==> config.mk <==
export PLATFORM = ihp-sg13g2
export DESIGN_NAME = lsu_dmem_ctrl
export DESIGN_NICKNAME = d
export VERILOG_FILES = /design/src/rtl/lsu_pkg.sv /design/src/rtl/lsu_align.sv /design/src/rtl/lsu_dmem_ctrl.sv
export SDC_FILE = /design/constraint.sdc
export NUM_CORES = 1
export LEC_CHECK = 0
export BUFFER_PORTS_ARGS = -buffer_cell sg13g2_buf_2
export CAP_MARGIN = 20
export CORE_AREA = 18 18 160 163
export CTS_BUF_LIST = sg13g2_buf_8 sg13g2_buf_16
export DETAILED_ROUTE_END_ITERATION = 16
export DIE_AREA = 0 0 178 181
export PLACE_DENSITY = 0.82
export SYNTH_ARGS = -nofsm -noshare
export SYNTH_HDL_FRONTEND = slang
export SYNTH_SLANG_ARGS = --single-unit
==> constraint.sdc <==
create_clock -name clk -period 2.7 [get_ports clk]
set_input_delay 0.27 -clock clk [delete_from_list [all_inputs] [get_ports clk]]
set_output_delay 0.27 -clock clk [all_outputs]
set_load 0.02 [all_outputs]
==> src/rtl/lsu_pkg.sv <==
// lsu_pkg: shared definitions for the load/store controller.
//   SZ_BYTE/SZ_HALF/SZ_WORD : request size encodings (2'b11 is treated as word)
//   lsu_state_t             : controller FSM states
//   norm_size               : folds the 2'b11 size encoding onto SZ_WORD
//   is_misaligned           : half with addr[0]=1, or word with addr[1:0]!=0
//   force_align             : clears the low address bits to the natural alignment
//   lane_extract            : picks a little-endian lane, then sign/zero-extends it
//   lane_merge              : replaces only the target lane(s) of an old word
package lsu_pkg;

   localparam logic [1:0] SZ_BYTE = 2'b00;
   localparam logic [1:0] SZ_HALF = 2'b01;
   localparam logic [1:0] SZ_WORD = 2'b10;

   typedef enum logic [2:0] {
      ST_IDLE,
      ST_RD_ISSUE,
      ST_RD_CAPT,
      ST_WRITE,
      ST_RESP
   } lsu_state_t;

   function automatic logic [1:0] norm_size(input logic [1:0] sz);
      return (sz == 2'b11) ? SZ_WORD : sz;
   endfunction

   // sz must already be normalised
   function automatic logic is_misaligned(input logic [1:0] sz, input logic [1:0] a);
      case (sz)
         SZ_BYTE: return 1'b0;
         SZ_HALF: return a[0];
         default: return |a;
      endcase
   endfunction

   function automatic logic [1:0] force_align(input logic [1:0] sz, input logic [1:0] a);
      case (sz)
         SZ_BYTE: return a;
         SZ_HALF: return {a[1], 1'b0};
         default: return 2'b00;
      endcase
   endfunction

   function automatic logic [31:0] lane_extract(input logic [31:0] word,
                                                input logic [1:0]  a,
                                                input logic [1:0]  sz,
                                                input logic        uns);
      logic [7:0]  b;
      logic [15:0] h;
      b = word[{a, 3'b000} +: 8];
      h = a[1] ? word[31:16] : word[15:0];
      case (sz)
         SZ_BYTE: return uns ? {24'h0, b} : {{24{b[7]}}, b};
         SZ_HALF: return uns ? {16'h0, h} : {{16{h[15]}}, h};
         default: return word;
      endcase
   endfunction

   function automatic logic [31:0] lane_merge(input logic [31:0] old,
                                              input logic [31:0] wd,
                                              input logic [1:0]  a,
                                              input logic [1:0]  sz);
      logic [31:0] w;
      w = old;
      case (sz)
         SZ_BYTE: w[{a, 3'b000} +: 8] = wd[7:0];
         SZ_HALF: begin
            if (a[1]) w[31:16] = wd[15:0];
            else      w[15:0]  = wd[15:0];
         end
         default: w = wd;
      endcase
      return w;
   endfunction

endpackage

==> src/rtl/lsu_align.sv <==
// lsu_align: combinational lane logic for the load/store controller.
//   word_i     : word read from DMEM
//   addr_lo_i  : byte offset within the word (already aligned for the size)
//   size_i     : normalised access size
//   unsigned_i : 1 = zero-extend loads, 0 = sign-extend
//   wdata_i    : right-justified store data
//   ld_data_o  : extracted and extended load result
//   st_word_o  : word_i with the target lane(s) replaced by wdata_i
module lsu_align
   import lsu_pkg::*;
(
   input  logic [31:0] word_i,
   input  logic [1:0]  addr_lo_i,
   input  logic [1:0]  size_i,
   input  logic        unsigned_i,
   input  logic [31:0] wdata_i,
   output logic [31:0] ld_data_o,
   output logic [31:0] st_word_o
);

   assign ld_data_o = lane_extract(word_i, addr_lo_i, size_i, unsigned_i);
   assign st_word_o = lane_merge(word_i, wdata_i, addr_lo_i, size_i);

endmodule

==> src/rtl/lsu_dmem_ctrl.sv <==
// lsu_dmem_ctrl: byte/half/word load-store controller in front of a DMEM with
// no byte enables (sync write, registered read). Sub-word stores are done as
// read-modify-write.
// Ports:
//   clk, reset                 : clock, async active-high reset
//   req_valid/req_ready        : request handshake (ready only in IDLE)
//   req_we, req_size, req_unsigned, req_addr, req_wdata : request fields
//   resp_valid, resp_rdata, resp_err : one-cycle completion, no backpressure
//   daddr, we, indata          : DMEM word address (byte form), write enable, data
//   outdata                    : DMEM read data, one cycle after daddr
// Build option: LSU_MISALIGN_TRAP_EN -- when defined, misaligned accesses skip
// DMEM and complete immediately with resp_err=1; otherwise the low address bits
// are forced to natural alignment and resp_err is always 0.
module lsu_dmem_ctrl
   import lsu_pkg::*;
#(
   parameter int AW         = 32,
   parameter int DW         = 32,
   parameter int DMEM_DEPTH = 1024
)(
   input  logic          clk,
   input  logic          reset,
   input  logic          req_valid,
   output logic          req_ready,
   input  logic          req_we,
   input  logic [1:0]    req_size,
   input  logic          req_unsigned,
   input  logic [AW-1:0] req_addr,
   input  logic [DW-1:0] req_wdata,
   output logic          resp_valid,
   output logic [DW-1:0] resp_rdata,
   output logic          resp_err,
   output logic [AW-1:0] daddr,
   output logic          we,
   output logic [DW-1:0] indata,
   input  logic [DW-1:0] outdata
);

   if (DW != 32 || DMEM_DEPTH < 1) begin : g_bad_cfg
      $error("lsu_dmem_ctrl supports DW=32 only");
   end

   lsu_state_t    state_q, state_d;
   logic [AW-1:0] addr_q;
   logic [1:0]    size_q;
   logic          uns_q;
   logic          st_q;
   logic [DW-1:0] data_q;   // store word: raw wdata, then merged word for RMW
   logic [DW-1:0] rdata_q;

   logic          acc;
   logic [1:0]    sz_n;
   logic [DW-1:0] ld_data, st_word;

   assign acc  = req_valid && (state_q == ST_IDLE);
   assign sz_n = norm_size(req_size);

`ifdef LSU_MISALIGN_TRAP_EN
   logic misal;
   logic err_q;
   assign misal = is_misaligned(sz_n, req_addr[1:0]);
`endif

   lsu_align u_align (
      .word_i     (outdata),
      .addr_lo_i  (addr_q[1:0]),
      .size_i     (size_q),
      .unsigned_i (uns_q),
      .wdata_i    (data_q),
      .ld_data_o  (ld_data),
      .st_word_o  (st_word)
   );

   // state register
   always_ff @(posedge clk or posedge reset) begin
      if (reset) state_q <= ST_IDLE;
      else       state_q <= state_d;
   end

   // next state
   always_comb begin
      state_d = state_q;
      case (state_q)
         ST_IDLE: begin
            if (req_valid) begin
`ifdef LSU_MISALIGN_TRAP_EN
               if (misal)                               state_d = ST_RESP;
               else
`endif
               if (req_we && sz_n == SZ_WORD)           state_d = ST_WRITE;
               else                                     state_d = ST_RD_ISSUE;
            end
         end
         ST_RD_ISSUE: state_d = ST_RD_CAPT;
         ST_RD_CAPT:  state_d = st_q ? ST_WRITE : ST_RESP;
         ST_WRITE:    state_d = ST_RESP;
         ST_RESP:     state_d = ST_IDLE;
         default:     state_d = ST_IDLE;
      endcase
   end

   // outputs: decoded from state so reset drops we in the same cycle
   always_comb begin
      req_ready  = (state_q == ST_IDLE);
      we         = (state_q == ST_WRITE);
      resp_valid = (state_q == ST_RESP);
      daddr      = {addr_q[AW-1:2], 2'b00};
      indata     = data_q;
      resp_rdata = rdata_q;
`ifdef LSU_MISALIGN_TRAP_EN
      resp_err   = err_q;
`else
      resp_err   = 1'b0;
`endif
   end

   // request latch and datapath
   always_ff @(posedge clk or posedge reset) begin
      if (reset) begin
         addr_q  <= '0;
         size_q  <= SZ_WORD;
         uns_q   <= 1'b0;
         st_q    <= 1'b0;
         data_q  <= '0;
         rdata_q <= '0;
`ifdef LSU_MISALIGN_TRAP_EN
         err_q   <= 1'b0;
`endif
      end else if (acc) begin
         size_q  <= sz_n;
         uns_q   <= req_unsigned;
         st_q    <= req_we;
         data_q  <= req_wdata;
         rdata_q <= '0;
`ifdef LSU_MISALIGN_TRAP_EN
         addr_q  <= req_addr;
         err_q   <= misal;
`else
         addr_q  <= {req_addr[AW-1:2], force_align(sz_n, req_addr[1:0])};
`endif
      end else if (state_q == ST_RD_CAPT) begin
         if (st_q) data_q  <= st_word;
         else      rdata_q <= ld_data;
      end
   end

endmodule

After elaboration in Yosys (flattened, before gate mapping):

Cells that the tools add are included.

* register bits after elaboration: 103
* output and inout bits: 100
* word-level logic and storage cells: 54

* $add $sub $neg: 1
* eq/ne operators: 11
* shift operators: 3
* muxes and demuxes: 20
* reduce and logical (&&, ||, !) cells: 11

Operators with widths (count)
* $mux 32: 8
* $pmux 32 s2: 2
* $mux 16: 3
* $bwmux 32: 1
* $shift 8x7->32 const A: 1
* $shiftx 32x6->8: 1
* $shiftx 8x7->32: 1
* $pmux 3 s4: 1
* $neg 5->7: 1
* $eq 3x2->1 const B: 2
* $mux 3: 2
* $eq 2x1->1 const B: 2
* $eq 2x2->1 const B: 2
* $logic_not 2->1: 2
* $mux 2: 2
* $pmux 2 s2: 1
* $reduce_and 4->1: 1
* $reduce_bool 2->1: 2
* $eq 3x1->1 const B: 1
* $eq 3x3->1 const B: 1
* $logic_not 3->1: 1
* $ne 3x3->1 const B: 1
* $reduce_and 3->1: 1
* $reduce_bool 3->1: 1
* 4 further kinds: 5

Longest topological paths before layout:

Gate-level depths: netlist of the first run.

* word-level depth: 7
* gate-level depth with buffers: 8

Modules after synthesis:

From an unflattened synthesis of the first run, not the netlist that was laid out.

* cell total of the unflattened synthesis: 669
* area total of the unflattened synthesis: 11255.2 um2

Modules (own cells, without submodules)
* lsu_dmem_ctrl: times used 1, cells an instance 419, area an instance 8455.1 um2, seq. area each 5045.8 um2
* lsu_align: times used 1, cells an instance 250, area an instance 2800.1 um2, seq. area each 0.0 um2

Worst setup path after synthesis of the first run:

Ideal clock, no wire load.

* path type: input to register
* start: in req_valid
* end: reg st_q
* setup time: 0.122 ns
* data arrival time: 0.900 ns
* slack: 1.678 ns
* cell stages on the path: 6
* buffers on the path: 3
* path through: nor2b_1 > and2_1 > buf_2 > buf_8 > buf_4 > mux2_1

* longest elaborated chain between the ends: 1

Ends and longest elaborated chain
* start: declaration: RTL line lsu_dmem_ctrl.sv:23 `input logic req_valid,`
* $logic_and 1x1->1: RTL line lsu_dmem_ctrl.sv:55 `assign acc = req_valid && (state_q == ST_IDLE);`
* end signal: assignment: RTL line lsu_dmem_ctrl.sv:132 `st_q <= req_we;`
* end: declaration: RTL line lsu_dmem_ctrl.sv:47 `logic st_q;`

No other way between the ends.
A chain may end at the register's enable or synchronous reset.

Worst setup path in the final report of the first run:

* start: reg state_q[1]
* end: reg data_q[31], in the netlist indata[31]

* longest elaborated chain between the ends: 4

Ends and longest elaborated chain
* start: declaration: RTL line lsu_dmem_ctrl.sv:43 `lsu_state_t state_q, state_d;`
* start signal: assignment: RTL line lsu_dmem_ctrl.sv:77 `else state_q <= state_d;`
* $logic_not 3->1: RTL line lsu_dmem_ctrl.sv:55
* $logic_and 1x1->1: RTL line lsu_dmem_ctrl.sv:55
* $reduce_bool 3->1 (no source line) or $reduce_bool 2->1 (tied branches)
* $reduce_and 3->1 (no source line)
* end signal: assignment: RTL line lsu_dmem_ctrl.sv:133 `data_q <= req_wdata;`
* end signal: assignment: RTL line lsu_dmem_ctrl.sv:142 `if (st_q) data_q <= st_word;`
* end: declaration: RTL line lsu_dmem_ctrl.sv:48 `logic [DW-1:0] data_q;`

Several ways; a longest one is shown, not always the timed one.

==> run summary, run 1 <==
status = complete, but fails checks
failing checks = fanout limit
dominant synthesized flop cell = dfrbpq_1
RSZ-0062 raised after global routing = no
Area contributors post-synth = dfrbpq_1, mux2_1, a22oi_1
IO Pins = 203
final worst path period need = 1.648 ns
crit path from = state_q[1]$_DFFE_PP0P_
layout net count = 941
Die Span Y = 181 um
Metal4 Use GR = 0.007122
# clock sinks = 103
DR pass1 iterations = 4
FF+latch count, synth = 103
Area Overhead vs Synth = 22.13%
Leak Pwr = 563.6 nW
Compound-Gate Fraction of Synth Area = 0.1686
vias in the first global route = 5461
proportion of layout cells with a drive suffix above 1 = 0.2604
CP Buf/Inv Count = 4
drt total wl = 27090 um
Final ANT Viol Nets = 0
hold slack = 0.1584 ns
Wirelength per Cell = 32.05 um
routed vias = 5477
post-DP HPWL = 21920 um
FILL cells = 1035
gpl congestion = 0.5649
pwr dens = 579.5 nW/um2
sequential element share of the synthesized area = 0.4837
Clock power frac = 0.183
initial antenna violation count = 0
syn avg cell area = 16.43 um2
CP max FO = 8
crit-path cells = buf_1 -> nor2b_1 -> and2_1 -> buf_1 -> buf_1 -> buf_1 -> nand2_1 -> nand3b_1
Slew Viols, Final = 0
Fmax achieved = 0.6070 GHz
PostCTS Resize Cnt = 0
H-Tree Depth = 4
R2R Path Start = state_q[1]$_DFFE_PP0P_
Initial Util = 0.5130
GR Util Metal2 = 0.2804
Setup CP Type = reg -> reg
final worst-path cycle share = 0.6102
mux contribution to synthesized area = 0.09566
Clock Tree Root = buf_8
worst skew pair latency = 0.30 ns
Simple-Gate Fraction of Synth Area = 0.1445
CP endpoint = indata[31]$_DFFE_PP0P_
largest family of logic cells by synthesized area = compound AO/OA/AOI/OAI gates
design area = 12740 um2
peak supply drop = 7.331 mV
most frequent cell after synthesis = dfrbpq_1
TritonCTS Buffers = 17
hold buffer count at CTS = 0
GRT busiest layer = Metal2
Worst EP required = 2.88 ns
PortBufs = 199
setup violators final = 0
Tapcells = 0
CTS clock-pin slew for the worst setup and hold paths = 0.03 ns
Synth area leader = dfrbpq_1
first-pass GRT wire length = 40210 um
Die Span X = 178 um
relative slew slack = 0.7599
number of DRC markers in iteration 0 = 415
max_cap viols = 0
CTS tree = built
CP delay by family, top = buffers and inverters
r2r worst-path depth = 8
Syn Inst Count = 635
Final Power = 0.007385 W
skew final = 0.008414 ns
vias per cell = 6.482
die area = 32220 um2
most frequent CP cell = buf_1
Critical-path top delay cell = nor2b_1
internal power = 0.005074 W
Diodes inserted = 0
Post-route DRC = 0
Comb power frac = 0.360
Cell Area, Synth = 10430 um2
path type of the worst min-delay path = in -> reg
Placed Area = 11950 um2
R2R Setup Slk = 1.05 ns
sequential fraction of design power = 0.457
final hold vios = 0
total grt overflow = 0
crit path launch type = flop
Syn. warnings = 1
Metal3 Resource Use GR = 0.1678
FF-to-FF End = indata[31]$_DFFE_PP0P_
Synth top cells by count = dfrbpq_1, nand2_1, a22oi_1
Worst EP arrival = 1.82 ns
Crit. End Element = flop
sw frac = 0.3128
Yosys top cell area share = 0.4837
xor/xnor share of the synthesized area = 0
WP depth = 8
Crit path largest cell delay = 0.23 ns
All-Layer GR Usage = 0.1109
# rows = 38
max-fanout violation count = 1
Setup TNS = 0 ns
Setup Fix Bufs, Post-CTS = 0
largest net degree at the start of global routing = 17
switching pwr = 0.002310 W
Worst Max-Slew Pin Slew = 0.6020 ns
clock buffer depth = 2
Synth cell types = 25
core area = 20340 um2
## worst reg2reg max path: stages (launching register included)
cell      delay [ns]
dfrbpq_1        0.21
buf_1           0.12
nor2b_1         0.23
and2_1          0.21
buf_1           0.20
buf_1           0.20
buf_1           0.19
nand2_1         0.09
nand3b_1        0.05
## worst min path at each step
stage | cells after the start | from | slack (ns) | endpoint
global placement | 2 | resp_rdata[13]$_DFFE_PP0P_ | 0.29 | resp_rdata[13]$_DFFE_PP0P_
finish | 3 | req_wdata[8] | 0.16 | indata[8]$_DFFE_PP0P_
floorplan | 1 | addr_q[28]$_DFFE_PP0P_ | 0.30 | addr_q[28]$_DFFE_PP0P_
detailed placement | 2 | resp_rdata[14]$_DFFE_PP0P_ | 0.29 | resp_rdata[14]$_DFFE_PP0P_
CTS | 2 | req_addr[20] | 0.14 | addr_q[20]$_DFFE_PP0P_
global route | 2 | req_addr[20] | 0.12 | addr_q[20]$_DFFE_PP0P_
## state kept, by name, summed over array words and instances, names as in the netlist
name and count:
resp_rdata 32, size_q 2, addr_q 32, indata 32, state_q 3, st_q 1
uns_q 1
## cell families after synthesis
logic type | count (synthesis)
compound gates | 165
buf+inv | 139
flops | 103
mux | 55
other cells | 1
simple gates | 172
## power by group through the flow
stage          combinational (W)  clock (W)  sequential [W]
2_1_floorplan            0.00168          0         0.00351
3_3_place_gp             0.00255          0         0.00337
3_5_place_dp             0.00262          0         0.00339
4_1_cts                  0.00264    0.00137         0.00338
5_1_grt                  0.00286    0.00143         0.00344
6_report                 0.00266    0.00135         0.00338
## routing by layer
metal / wire length, um / up-vias / part of all wire
Metal5: 32 / - / 0.0012
Metal3: 11980 / 235 / 0.44
Metal4: 1438 / 6 / 0.053
Metal2: 13630 / 2554 / 0.50
Metal1: - / 2682 / -
## stage by stage
step | util | setup slack [ns] | instances
after floorplan | - | 0.4504 | 637
after global placement | 0.5873 | 1.155 | 819
after detailed placement | 0.5873 | 1.075 | 819
after CTS | 0.6266 | 1.090 | 845
after global routing | 0.6266 | 0.9436 | 845
final | 0.6266 | 1.052 | 845
## area by class of cell
type                       count  area (um2)  area share
sequential                   103        5046      0.3959
clock inverter                 9       48.99    0.003844
multi-input combinational    392        4267      0.3349
clock buffer                  17       749.3     0.05880
tie                            3       21.77    0.001708
inverter                      44       239.5     0.01879
timing repair buffer         277        2371      0.1861
## layout by cell type, fill, tap and decap left out, drive strengths merged, types with 3 or more instances in the layout
master  count
tielo       3
a21oi      26
mux2       55
nor2b       8
nand3      40
a221oi     18
inv        53
dfrbpq    103
buf       294
o21ai      43
a21o       11
nor2        5
a22oi      67
nand3b     18
nand2      70
and2       12
nand2b     15
Note: power is estimated with default switching activity, not from simulation.
==> run 2: changes to the inputs <==
==> constraint.sdc (replaced) <==
create_clock -name clk -period 1.56 [get_ports clk]
set_input_delay 0.156 -clock clk [delete_from_list [all_inputs] [get_ports clk]]
set_output_delay 0.156 -clock clk [all_outputs]
set_load 0.02 [all_outputs]
==> run summary, run 2 (synthesized netlist as in run 1, its figures left out) <==
status = complete, but fails checks
failing checks = fanout limit
Wirelength per Cell = 31.88 um
PortBufs = 199
hold slack = 0.03354 ns
proportion of layout cells with a drive suffix above 1 = 0.2649
pwr dens = 999.7 nW/um2
most frequent cells in the layout = buf_2, dfrbpq_1, buf_1
FILL cells = 1043
Crit path largest cell delay = 0.23 ns
Hold Crit Depth = 3
Crit. End Element = flop
switching pwr = 0.004031 W
drt total wl = 27320 um
number of DRC markers in iteration 0 = 275
Final Util = 0.6318
Slew Viols, Final = 0
vias in the first global route = 5481
crit path from = state_q[0]$_DFFE_PP0P_
die area = 32220 um2
clock buffer depth = 2
# rows = 38
Initial Util = 0.5130
peak supply drop = 14.98 mV
post-DP HPWL = 22380 um
Comb power frac = 0.360
Tapcells = 0
sequential fraction of design power = 0.457
most common cell after layout, fill and taps aside = buf_2
Fmax achieved = 0.7085 GHz
internal power = 0.008814 W
number of non-filler instances in the completed layout = 857
Worst EP arrival = 1.58 ns
largest net degree at the start of global routing = 17
Die Span X = 178 um
RSZ-0062 raised after global routing = no
DR pass1 iterations = 4
Hold Path End = addr_q[0]$_DFFE_PP0P_
vias per cell = 6.377
Worst EP required = 1.73 ns
Clock power frac = 0.183
gpl congestion = 0.5397
Diodes inserted = 0
Area Overhead vs Synth = 23.14%
Metal3 WL = 11990 um
R2R Setup Slk = 0.15 ns
worst skew pair latency = 0.31 ns
final worst path period need = 1.411 ns
# clock sinks = 103
WL Metal2 = 14000 um
routed vias = 5465
TritonCTS Buffers = 17
layout net count = 953
IO Pins = 203
most frequent CP cell = buf_1
final worst-path cycle share = 0.9048
path type of the worst min-delay path = in -> reg
sw frac = 0.3138
core area = 20340 um2
skew final = 0.01697 ns
Clock Tree Root = buf_8
CTS tree = built
final hold vios = 0
CP max FO = 8
crit path launch type = flop
Setup Fix Bufs, Post-CTS = 0
setup violators final = 0
Final ANT Viol Nets = 0
hold buffer count at CTS = 0
Leak Pwr = 560.4 nW
Metal4 WL = 1331 um
initial antenna violation count = 0
Critical-path top delay cell = dfrbpq_1
Setup CP Type = reg -> reg
Hold Startpoint = req_addr[0]
H-Tree Depth = 4
FF-to-FF End = indata[13]$_DFFE_PP0P_
Worst Max-Slew Pin Slew = 0.3840 ns
All-Layer GR Usage = 0.1109
relative slew slack = 0.8469
r2r worst-path depth = 7
dpl cells = 831
CTS clock-pin slew for the worst setup and hold paths = 0.03 ns
total grt overflow = 0
crit-path cells = nor2_2 -> buf_1 -> nand2_1 -> buf_1 -> buf_1 -> nand3_1 -> nand3_1
max_cap viols = 0
PostCTS Resize Cnt = 0
Die Span Y = 181 um
first-pass GRT wire length = 40360 um
max-fanout violation count = 1
Post-route DRC = 0
Setup TNS = 0 ns
R2R Path Start = state_q[0]$_DFFE_PP0P_
top layer in use = Metal4
## run 2: worst max path at each step
stage	endpoint	slack, ns	depth (start not counted)
2_1_floorplan	addr_q[0]$_DFFE_PP0P_	0.30	1
4_1_cts	addr_q[3]$_DFFE_PP0P_	0.17	6
3_5_place_dp	resp_rdata[14]$_DFFE_PP0P_	0.21	8
6_report	indata[13]$_DFFE_PP0P_	0.15	7
5_1_grt	resp_rdata[11]$_DFFE_PP0P_	0.07	8
3_3_place_gp	addr_q[29]$_DFFE_PP0P_	0.31	6
## run 2: per-stage QoR
step                      power, W  setup WS [ns]  area (um2)
after floorplan           0.008966         0.2951       10450
after global placement     0.01028         0.3127       12050
after detailed placement   0.01046         0.2097       12050
after CTS                  0.01283         0.1743       12850
after global routing       0.01343        0.07172       12850
final                      0.01285         0.1485       12850
## run 2: layout make-up
cell class,instances,area [um2],area share
Tie cell,3,21.77,0.001694
Timing Repair Buffer,289,2475,0.1926
Multi-Input combinational cell,392,4267,0.3321
Sequential cell,103,5046,0.3927
Clock inverter,9,48.99,0.003812
Clock buffer,17,749.3,0.05832
Inverter,44,241.3,0.01878
## run 2: critical path: cells and delay by family (launching register included)
kind	cells	cell delay, ns
buffers and inverters	3	0.56
AND/OR/NAND/NOR	4	0.49
flip-flops	1	0.23
## run 2: metal layers
layer   vias up  track usage
Metal5        -            0
Metal4        0     0.008766
Metal3      201       0.1711
Metal2     2552       0.2746
Metal1     2712            -
## run 2: power groups by stage
stage	Sequential, W	Clock, W	Combinational (W)
5_1_grt	0.00596	0.00247	0.00500
3_5_place_dp	0.00588	0	0.00458
6_report	0.00587	0.00235	0.00463
4_1_cts	0.00586	0.00237	0.00460
3_3_place_gp	0.00584	0	0.00445
2_1_floorplan	0.00607	0	0.00290
==> run 3: changes to the inputs <==
--- a/config.mk
+++ b/config.mk
@@ -11,7 +11,9 @@
 export CTS_BUF_LIST = sg13g2_buf_8 sg13g2_buf_16
 export DETAILED_ROUTE_END_ITERATION = 16
 export DIE_AREA = 0 0 178 181
+export MAX_ROUTING_LAYER = Metal4
 export PLACE_DENSITY = 0.82
+export REMOVE_ABC_BUFFERS = 1
 export SYNTH_ARGS = -nofsm -noshare
 export SYNTH_HDL_FRONTEND = slang
 export SYNTH_SLANG_ARGS = --single-unit
==> run summary, run 3 (synthesized netlist as in run 1, its figures left out) <==
final worst-path cycle share = 0.8940
peak supply drop = 17.27 mV
Worst Max-Slew Pin Slew = 0.3469 ns
post-DP HPWL = 22600 um
Tapcells = 0
Leak Pwr = 563.7 nW
top layer in use = Metal4
IO Pins = 203
H-Tree Depth = 4
most frequent cells in the layout = buf_2, dfrbpq_1, buf_1
Fmax achieved = 0.7170 GHz
PortBufs = 199
Final Power = 0.01281 W
Die Span Y = 181 um
CTS tree = built
final worst path period need = 1.395 ns
All-Layer GR Usage = 0.1551
DR pass1 iterations = 4
most common cell after layout, fill and taps aside = buf_2
Clock Tree Root = buf_8
max-fanout violation count = 1
Slew Viols, Final = 0
gpl congestion = 0.7526
die area = 32220 um2
worst skew pair latency = 0.30 ns
max_cap viols = 0
Worst EP required = 1.74 ns
design area = 12820 um2
relative slew slack = 0.8616
proportion of layout cells with a drive suffix above 1 = 0.2641
# clock sinks = 103
PostCTS Resize Cnt = 0
routed vias = 5531
Die Span X = 178 um
TritonCTS Buffers = 17
first-pass GRT wire length = 40990 um
Final Util = 0.6302
Critical-path top delay cell = dfrbpq_1
Metal4 WL = 1358 um
crit path launch type = flop
clock buffer depth = 2
initial antenna violation count = 0
core area = 20340 um2
setup violators final = 0
CP Buf/Inv Count = 3
final hold vios = 0
most frequent CP cell = buf_1
crit-path cells = nor2_2 -> buf_1 -> buf_1 -> nand3_1 -> buf_1 -> a21o_1 -> nand3_1
CP delay by family, top = buffers and inverters
Worst EP arrival = 1.57 ns
pwr dens = 999.6 nW/um2
RSZ-0062 raised after global routing = no
R2R Path Start = state_q[0]$_DFFE_PP0P_
Initial Util = 0.5130
status = complete, but fails checks
vias per cell = 6.492
path type of the worst min-delay path = in -> reg
CP max FO = 8
number of DRC markers in iteration 0 = 432
layout net count = 948
largest net degree at the start of global routing = 17
hold slack = 0.03985 ns
Crit path largest cell delay = 0.23 ns
Placed Area = 12020 um2
total grt overflow = 0
hold buffer count at CTS = 0
Metal3 WL = 13030 um
WL Metal2 = 13100 um
Wirelength per Cell = 32.27 um
Final ANT Viol Nets = 0
Setup Fix Bufs, Post-CTS = 0
crit path from = state_q[0]$_DFFE_PP0P_
Crit. End Element = flop
CTS clock-pin slew for the worst setup and hold paths = 0.03 ns
Area Overhead vs Synth = 22.85%
Diodes inserted = 0
failing checks = fanout limit
worst setup margin = 0.1654 ns
Hold Startpoint = req_addr[0]
skew final = 0.005046 ns
vias in the first global route = 5726
drt total wl = 27490 um
Post-route DRC = 0
Setup CP Type = reg -> reg
# rows = 38
worst slack, placed = 0.1606 ns
## run 3: cell count changes in the layout (fill, tap and decap cells not counted)
cell   change
inv_2      -1
buf_2      -1
buf_1      -4
buf_8      +1
buf_4      -1
inv_1      +1
## run 3: path summary, 6_finish.rpt
path / end / slack, ns / depth (start not counted)
worst max register to register: indata[8]$_DFFE_PP0P_ / 0.17 / 7
min in group asynchronous: addr_q[12]$_DFFE_PP0P_ / 0.22 / 2
worst max-delay path: indata[8]$_DFFE_PP0P_ / 0.17 / 7
max in group asynchronous: uns_q$_DFFE_PP0P_ / 0.85 / 4
worst min-delay path: addr_q[0]$_DFFE_PP0P_ / 0.04 / 3
worst min register to register: resp_rdata[14]$_DFFE_PP0P_ / 0.30 / 2
## run 3: per-stage QoR
step	TNS [ns]	instances
after floorplan	-137.66	542
after global placement	0	826
after detailed placement	0	826
after CTS	0	852
after global routing	0	852
final	0	852
## run 3: tightest hold or removal path, stage by stage
cell     delay (ns)
buf_2          0.07
nand3_1        0.04
o21ai_1        0.04
## run 3: cell type report
class,count,area [um2]
Multi-Input combinational cell,392,4267
Clock buffer,17,749.3
Tie cell,3,21.77
Sequential cell,103,5046
Inverter,44,239.5
Timing Repair Buffer,284,2446
Fill cell,1023,7521
Clock inverter,9,48.99
## run 3: routing by layer
metal | global-route usage | vias to the layer above
Metal1 | - | 2698
Metal4 | 0.006027 | 0
Metal5 | - | -
Metal2 | 0.2668 | 2619
Metal3 | 0.1847 | 214
## run 3: power by group
part	internal [W]	switching (W)
logic	0.00194	0.00266
registers	0.00530	0.000574
clock network	0.00155	0.000785
total	0.00880	0.00402
